### src/rtl/edge_pkg.sv
// Shared constants, types and helpers for the edge pixel packer.
// Frame geometry sets the default pixels-per-frame for the length check.
package edge_pkg;

  localparam int unsigned PIX_W        = 8;
  localparam int unsigned PIX_PER_WORD = 4;
  localparam int unsigned WORD_W       = PIX_W * PIX_PER_WORD;

  localparam int unsigned IN_PIX_LSB  = 8;
  localparam int unsigned IN_LAST_BIT = 0;

  localparam int unsigned FRAME_WIDTH         = 640;
  localparam int unsigned FRAME_HEIGHT        = 480;
  localparam int unsigned EXPECTED_PIXELS_DEF = (FRAME_WIDTH - 2) * (FRAME_HEIGHT - 2);

  typedef enum logic [1:0] {
    IDLE  = 2'd0,
    PACK  = 2'd1,
    DRAIN = 2'd2
  } edge_state_e;

  typedef struct packed {
    logic              last;
    logic [WORD_W-1:0] word;
  } qword_t;

  // Keeps lanes below `lane`, writes `pix` into `lane`, zeroes everything above.
  function automatic logic [WORD_W-1:0] lane_insert(input logic [WORD_W-1:0] asm_word,
                                                    input logic [1:0]        lane,
                                                    input logic [PIX_W-1:0]  pix);
    logic [WORD_W-1:0] w;
    w = '0;
    for (int k = 0; k < int'(PIX_PER_WORD); k++) begin
      if (k < int'(lane)) begin
        w[k*PIX_W +: PIX_W] = asm_word[k*PIX_W +: PIX_W];
      end else if (k == int'(lane)) begin
        w[k*PIX_W +: PIX_W] = pix;
      end
    end
    return w;
  endfunction

endpackage

### src/rtl/word_queue2.sv
// Two-entry FIFO of packed words with last tag; head reads zero when empty.
module word_queue2
  import edge_pkg::*;
(
  input  logic       clk_i,
  input  logic       rst_i,
  input  logic       push_i,
  input  qword_t     data_i,
  input  logic       pop_i,
  output qword_t     head_o,
  output logic [1:0] count_o
);

  qword_t     mem_q [2];
  logic       wr_ptr_q, rd_ptr_q;
  logic [1:0] count_q;
  logic       push, pop;

  assign push = push_i && (count_q != 2'd2);
  assign pop  = pop_i && (count_q != 2'd0);

  always_ff @(posedge clk_i or posedge rst_i) begin
    if (rst_i) begin
      mem_q    <= '{default: '0};
      wr_ptr_q <= 1'b0;
      rd_ptr_q <= 1'b0;
      count_q  <= 2'd0;
    end else begin
      if (push) begin
        mem_q[wr_ptr_q] <= data_i;
        wr_ptr_q        <= ~wr_ptr_q;
      end
      if (pop) begin
        rd_ptr_q <= ~rd_ptr_q;
      end
      count_q <= count_q + 2'(push) - 2'(pop);
    end
  end

  assign head_o  = (count_q != 2'd0) ? mem_q[rd_ptr_q] : '0;
  assign count_o = count_q;

endmodule

### src/rtl/edge_pixel_packer.sv
// Packs four 8-bit edge pixels per 32-bit host word, flushes partial words on
// the last pixel of a frame, and checks frame length.
module edge_pixel_packer
  import edge_pkg::*;
#(
  parameter int unsigned EXPECTED_PIXELS = EXPECTED_PIXELS_DEF,
  parameter int unsigned CNT_W           = 19
) (
  input  logic        bus_clk,
  input  logic        rst,
  input  logic        in_wren,
  input  logic [31:0] in_din,
  output logic        ou_full,
  input  logic        in_fifo_full,
  output logic        ou_fifo_wren,
  output logic [31:0] ou_fifo_din,
  output logic        ou_frame_done,
  output logic        ou_len_err,
  output logic        ou_overflow
);

  edge_state_e       state_q, state_d;
  logic [WORD_W-1:0] asm_q, asm_d;
  logic [1:0]        lane_q, lane_d;
  logic [CNT_W-1:0]  cnt_q, cnt_d, cnt_inc;
  logic              len_err_q, len_err_d;
  logic              ovf_q, ovf_d;

  logic [PIX_W-1:0]  pix;
  logic              pix_last;
  logic              accept, complete, tagged_wr;
  logic [WORD_W-1:0] packed_word;
  qword_t            q_head, q_data;
  logic [1:0]        q_count;
  logic              unused_din;

  assign pix        = in_din[IN_PIX_LSB +: PIX_W];
  assign pix_last   = in_din[IN_LAST_BIT];
  assign unused_din = ^{in_din[31:16], in_din[7:1]};

  assign ou_full      = (q_count == 2'd2);
  assign accept       = in_wren && !ou_full;
  assign complete     = accept && ((lane_q == 2'd3) || pix_last);
  assign packed_word  = lane_insert(asm_q, lane_q, pix);
  assign q_data       = '{last: pix_last, word: packed_word};
  assign ou_fifo_wren = (q_count != 2'd0) && !in_fifo_full;
  assign ou_fifo_din  = q_head.word;
  assign tagged_wr    = ou_fifo_wren && q_head.last;
  assign cnt_inc      = cnt_q + CNT_W'(1);

  word_queue2 u_queue (
    .clk_i   (bus_clk),
    .rst_i   (rst),
    .push_i  (complete),
    .data_i  (q_data),
    .pop_i   (ou_fifo_wren),
    .head_o  (q_head),
    .count_o (q_count)
  );

  always_comb begin
    asm_d     = asm_q;
    lane_d    = lane_q;
    cnt_d     = cnt_q;
    len_err_d = len_err_q;
    ovf_d     = ovf_q || (in_wren && ou_full);
    if (accept) begin
      asm_d  = complete ? '0 : packed_word;
      lane_d = complete ? 2'd0 : lane_q + 2'd1;
      if (pix_last) begin
        cnt_d     = '0;
        len_err_d = len_err_q || (cnt_inc != CNT_W'(EXPECTED_PIXELS));
      end else begin
        // Saturate so a runaway frame cannot wrap back under the limit.
        cnt_d     = (cnt_q == '1) ? cnt_q : cnt_inc;
        len_err_d = len_err_q || (cnt_inc > CNT_W'(EXPECTED_PIXELS));
      end
    end
  end

  always_comb begin
    state_d = state_q;
    unique case (state_q)
      IDLE:  if (accept) state_d = pix_last ? DRAIN : PACK;
      PACK:  if (accept && pix_last) state_d = DRAIN;
      DRAIN: begin
        // Next-frame pixels may already be in flight when the tagged word leaves.
        if (tagged_wr) begin
          if (accept) state_d = pix_last ? DRAIN : PACK;
          else        state_d = (cnt_q != '0) ? PACK : IDLE;
        end
      end
      default: state_d = IDLE;
    endcase
  end

  always_ff @(posedge bus_clk or posedge rst) begin
    if (rst) begin
      state_q   <= IDLE;
      asm_q     <= '0;
      lane_q    <= 2'd0;
      cnt_q     <= '0;
      len_err_q <= 1'b0;
      ovf_q     <= 1'b0;
    end else begin
      state_q   <= state_d;
      asm_q     <= asm_d;
      lane_q    <= lane_d;
      cnt_q     <= cnt_d;
      len_err_q <= len_err_d;
      ovf_q     <= ovf_d;
    end
  end

  assign ou_frame_done = tagged_wr;
  assign ou_len_err    = len_err_q;
  assign ou_overflow   = ovf_q;

endmodule

### config.mk
export PLATFORM = asap7
export DESIGN_NAME = edge_pixel_packer
export DESIGN_NICKNAME = d
export VERILOG_FILES = /design/src/rtl/edge_pkg.sv /design/src/rtl/word_queue2.sv /design/src/rtl/edge_pixel_packer.sv
export SDC_FILE = /design/constraint.sdc
export NUM_CORES = 1
export LEC_CHECK = 0
export ABC_AREA = 1
export BUFFER_PORTS_ARGS = -buffer_cell BUFx2_ASAP7_75t_R
export CORE_MARGIN = 1.5
export CORE_UTILIZATION = 35
export CORNER = WC
export CTS_BUF_LIST = BUFx16f_ASAP7_75t_R
export DETAILED_ROUTE_END_ITERATION = 10
export GPL_TIMING_DRIVEN = 0
export HOLD_SLACK_MARGIN = 3.0
export PLACE_DENSITY_LB_ADDON = 0.12
export SLEW_MARGIN = 30
export SYNTH_ARGS = -nofsm -noshare
export SYNTH_HDL_FRONTEND = slang
export SYNTH_SLANG_ARGS = --single-unit
### constraint.sdc
# times in ps, capacitances in fF
create_clock -name bus_clk -period 910 [get_ports bus_clk]
set_input_delay 182 -clock bus_clk [delete_from_list [all_inputs] [get_ports bus_clk]]
set_output_delay 182 -clock bus_clk [all_outputs]
set_load 5 [all_outputs]
**After elaboration in Yosys (flattened, before gate mapping)**

Cells that the tools add are included.

- Bits in registers: 117
- Latch bits: 0
- Bits in writable memories: 0
- ROM bits: 0
- Input port bits: 36
- Output and inout bits: 37
- Word-level logic and storage cells: 72
- Memories: 0

- Add/subtract/negate cells: 4
- Multiply operators: 0
- Divide/modulo/power cells: 0
- Magnitude comparators: 7
- Equal/unequal tests: 9
- Shifts and indexed selects: 0
- Multiplexer cells: 19
- Bitwise operators: 4
- Reductions and logical operators: 17

Operator list:

| operator | count |
|---|---|
| 33-bit 2-to-1 mux | 5 |
| 66-bit bitwise mux | 1 |
| 8-bit 2-to-1 mux | 7 |
| 19-bit 2-to-1 mux | 2 |
| 33-bit demux with 1-bit select | 1 |
| 24-bit 2-to-1 mux | 1 |
| 19-bit by 1-bit adder with 19-bit output (second input constant) | 1 |
| 19-bit equality test (second input constant) | 1 |
| 19-bit > comparator (second input constant) | 1 |
| 19-bit != test (second input constant) | 1 |
| 1-bit logical AND | 8 |
| 2-bit equality test (first input constant) | 2 |
| 2-bit equality test (second input constant) | 2 |
| 2-bit >= comparator (second input constant) | 2 |
| 1-bit logical OR | 4 |
| 1-bit by 2-bit < comparator with 1-bit output (first input constant) | 2 |
| 2-bit != test (second input constant) | 2 |
| 1-bit inverter with 2-bit output | 2 |
| 2-bit by 1-bit adder with 2-bit output | 1 |
| 2-bit by 1-bit adder with 2-bit output (second input constant) | 1 |
| 1-bit by 2-bit equality test with 1-bit output (first input constant) | 1 |
| 1-bit zero test | 2 |
| 2-bit zero test | 1 |
| 2-bit by 1-bit < comparator with 1-bit output (second input constant) | 1 |
| other kinds (7) | 8 |

**Longest topological paths before layout**

- Depth after elaboration: 7
- Mapped depth: 12
- Depth with buffers taken out: 11

**Cells and area by module**

Synthesis repeated with hierarchy kept, for this count alone.

- Cells, all modules: 702
- Area total of the unflattened synthesis: 98.940 um^2

By module, submodules not included:

| module | instances | cells an instance | area an instance (um^2) | sequential area each (um^2) |
|---|---|---|---|---|
| word_queue2 | 1 | 384 | 55.287 | 26.536 |
| edge_pixel_packer | 1 | 318 | 43.653 | 17.817 |

**Worst setup path before layout**

Ideal clock, no wire load.

- Path type: input to register
- From: in in_wren
- To: reg u_queue.mem_q[0] (netlist bit)
- Library setup time: 34.8 ps
- Arrival: 482.2 ps
- Data required time: 875.2 ps
- Setup slack: 393.0 ps
- Stages: 7
- Path buffers: 2
- Path through: OA21x2 > INVx2 > AO21x1 > NOR2x1 > BUFx2 > BUFx2 > AO21x1

- Word-level cells in the longest chain between the ends: 3

Ends and longest elaborated chain:

| what | RTL line | RTL |
|---|---|---|
| start: declaration | edge_pixel_packer.sv:11 | `input logic in_wren,` |
| 1-bit logical AND | edge_pixel_packer.sv:42 | `assign accept = in_wren && !ou_full;` |
| 1-bit logical AND | edge_pixel_packer.sv:43 | `assign complete = accept && ((lane_q == 2'd3) \|\| pix_last);` |
| 1-bit logical AND | word_queue2.sv:19 | `assign push = push_i && (count_q != 2'd2);` |
| end signal: indexed assignment | word_queue2.sv:30 | `mem_q[wr_ptr_q] <= data_i;` |
| end: declaration | word_queue2.sv:14 | `qword_t mem_q [2];` |

No other way between the ends.
A chain may end at the register's enable or synchronous reset.

**Worst setup path after layout**

- From: reg u_queue.rd_ptr_q
- To: out ou_frame_done

- Word-level cells in the longest chain between the ends: 6

Ends and longest elaborated chain:

| what | RTL line | RTL |
|---|---|---|
| start: declaration | word_queue2.sv:15 | `logic wr_ptr_q, rd_ptr_q;` |
| start signal: assignment | word_queue2.sv:34 | `rd_ptr_q <= ~rd_ptr_q;` |
| 1-bit inverter with 2-bit output (implied by the code) | word_queue2.sv:40 | `assign head_o = (count_q != 2'd0) ? mem_q[rd_ptr_q] : '0;` |
| 33-bit 2-to-1 mux (implied by the code) (3 in series) | word_queue2.sv:40 |  |
| 33-bit 2-to-1 mux | word_queue2.sv:40 |  |
| 1-bit logical AND | edge_pixel_packer.sv:48 | `assign tagged_wr = ou_fifo_wren && q_head.last;` |
| end: declaration | edge_pixel_packer.sv:17 | `output logic ou_frame_done,` |

No other way between the ends. The select of a mux whose other input is x is not followed.

==> results.py <==
metrics = {
    "outcome": {
        "status": "complete, no violations",
    },
    "clock_network": {
        "worstSkewPairLatency_ps": 82,
        "clk_path_buf_depth": 2,
        "cts_tree": "done",
        "htreeDepth": 4,
        "cts_resized": 0,
        "clock_sinks": 117,
        "clk_pin_slew_worst_paths_ps": 16,
        "cts_root_buf": "BUFx16f",
        "cts_setup_buffers": 0,
        "cts_made_buffers": 17,
        "cts_hold_buf": 0,
    },
    "sta": {
        "rsz0062_at_grt": "no",
        "min_period_over_period_pct": 71.41,
        "maxSlewViolCount": 0,
        "finalSetupViolCount": 0,
        "worstMarginPinSlew_ps": 131.9,
        "relSlewSlack_pct": 58.78,
        "min_period_ps": 649.8,
        "fin_worst_skew_ps": 6.980,
        "fmax_mhz": 1539,
        "finalHoldViolCount": 0,
    },
    "setup_path": {
        "r2r_start": "u_queue.count_o[0]",
        "path_max_fanout": 10,
        "crit_chain": "BUFx2 > INVx1 > NOR2x1 > OAI21x1 > INVx1 > BUFx2",
        "arrival_ps": 468,
        "cp_top_family": "buffers and inverters",
        "setup.worst_path.class": "reg2out",
        "end_kind": "output port",
        "timing.critical_path.from": "u_queue.rd_ptr_q",
        "start_kind": "flip-flop",
        "slowest_stage": "DFFASRHQNx1",
        "critPathBufInv": 4,
        "max_stage_delay_ps": 110,
        "cp_data_required_time_ps": 728,
    },
    "floorplan": {
        "dieWidth_um": 19.47,
        "core.rowCount": 60,
        "die_area_um2": 379.1,
        "coreArea_um2": 265.9,
        "ios": 73,
        "die_h_um": 19.47,
        "initial_core_util_pct": 35.70,
    },
    "synth": {
        "synth_area_per_cell_um2": 0.1392,
        "synthArstFlopShare_pct": 100.0,
        "ys_seq_area_share_pct": 46.71,
        "synth_seq_cells": 117,
        "ys.warnings.count": 1,
        "synth_cells": 682,
        "synth-main-ff-cell": "DFFASRHQNx1",
        "synth.cell_area_um2": 94.95,
        "synth_cell_types": 28,
    },
    "detailed_routing": {
        "ant_nets": 0,
        "vias": 6535,
        "wire_per_inst_um": 2.074,
        "routed_wl_mm": 2.080,
        "drtPass1Iterations": 4,
        "drt_iter0_drc": 83,
        "drc": 0,
        "viasPerCell": 6.515,
    },
    "cells_and_area": {
        "antenna_cells": 0,
        "nets": 906,
        "drive_above_1_share_pct": 25.03,
        "area_delta_synth_final_pct": 21.11,
        "stdcell_count": 1003,
    },
    "placed_design": {
        "dpl.hpwl_mm": 1.486,
        "placement.io_buffers": 49,
        "place_inst": 971,
        "gp_congestion": 0.5367,
    },
    "worst_hold_path": {
        "hold_path.startpoint": "ou_len_err",
        "hold_class": "reg2reg",
    },
    "run": {
        "drv_cap": 0,
    },
    "global_routing": {
        "grt_usage_pct": 6.613,
        "grt_max_degree": 28,
        "gr-total-overflow": 0,
        "grt_pass1_vias": 5909,
        "grt_pass1_wl_mm": 3.197,
    },
    "pwr": {
        "p_leak_nw": 1170,
        "peakVddDrop_uv": 2615,
        "power_uw": 643.9,
        "power_density_mw_per_mm2": 5599,
    },
}
-- routing by layer --
layer  track usage (%)  vias up  routed length, um
M4               1.567       56                 97
M7                   0        -                  0
M6                   0        0                  0
M2               14.68     3786                832
M1                   -     2459                  -
M3               14.14      234               1094
M5               1.674        0                 56
-- Yosys cell counts (all sizes together) (9+ instances only) --
| master | number | area [um2] |
|---|---|---|
| AND3 | 20 | 1.750 |
| AO21 | 79 | 6.911 |
| AO22 | 42 | 5.511 |
| AOI21 | 9 | 1.050 |
| BUF | 58 | 4.651 |
| DFFASRHQN | 117 | 44.35 |
| INV | 107 | 4.709 |
| NAND2 | 50 | 4.607 |
| NOR2 | 99 | 8.777 |
| OA21 | 22 | 2.245 |
| OA211 | 24 | 2.799 |
| OAI22 | 14 | 2.041 |
| XOR2 | 14 | 2.245 |
-- state kept, by name (all words and copies together), names as in the netlist --
name / count
asm_q: 24
cnt_q: 19
lane_q: 2
ou_len_err: 1
ou_overflow: 1
u_queue.count_o: 2
u_queue.mem_q: 66
u_queue.rd_ptr_q: 1
u_queue.wr_ptr_q: 1
-- stage by stage --
stage	cell area [um2]	TNS [ps]	hold WS [ps]	worst slack, ps	utilization [%]
3_5_place_dp	108.4	0	82.30	282.1	40.77
5_1_grt	115.0	0	87.20	235.1	43.24
3_3_place_gp	107.1	-4303	82.24	-42.78	40.27
2_1_floorplan	100.0	0	77.50	174.8	-
6_report	115.0	0	82.11	260.2	43.24
4_1_cts	115.0	0	82.66	252.4	43.24
-- logic make-up after synthesis --
family / count (synthesis) / synth area share, %
buffers and inverters: 165 / 9.859
AOI/OAI and AO/OA: 199 / 22.76
xor gates and xnor gates: 16 / 2.703
other: 1 / 0.04607
and+or+nand+nor: 184 / 17.92
DFF: 117 / 46.71
-- power by group --
part	internal (mW)	switching, mW
sequential	0.159	0.0303
combinational	0.129	0.159
clock	0.105	0.0602
total	0.393	0.250
-- area by class of cell --
class                   count  area [um2]
fillers                  1377       150.9
flip-flops and latches    117       44.35
multi-input cells         399       41.19
clock buffers              17       5.453
tie cells                 117       5.118
repair buffers             53       4.855
inverters                 107       4.753
plain buffers              58       4.651
well taps                 120       3.499
clock inverters            15       1.123
-- placed cells by master (no fill, tap or decap), types with 9 or more instances in the layout --
cell         synthesis  layout
AO21x1              79      79
BUFx16f              0      21
OA211x2             24      24
AND3x1              20      20
TIEHIx1              1     117
OAI22x1             14      14
XOR2x2              14      14
AO22x1              42      42
OA21x2              22      22
DFFASRHQNx1        117     117
AOI21x1              9       9
INVx1              105     105
BUFx2               53     102
NAND2x1             46      46
NOR2x1              97      97
-- worst paths after layout --
kind / end / slack (ps) / cells past startpoint
worst max-delay path: ou_frame_done / 260 / 6
worst min-delay path: ou_len_err / 82 / 1
worst max register to register: u_queue.mem_q[3] / 335 / 8
worst min register to register: ou_len_err / 82 / 1
max in group asynchronous: asm_q[16] / 657 / 4
min in group asynchronous: ou_overflow / 118 / 2
Power figures use the tool's default switching activity.
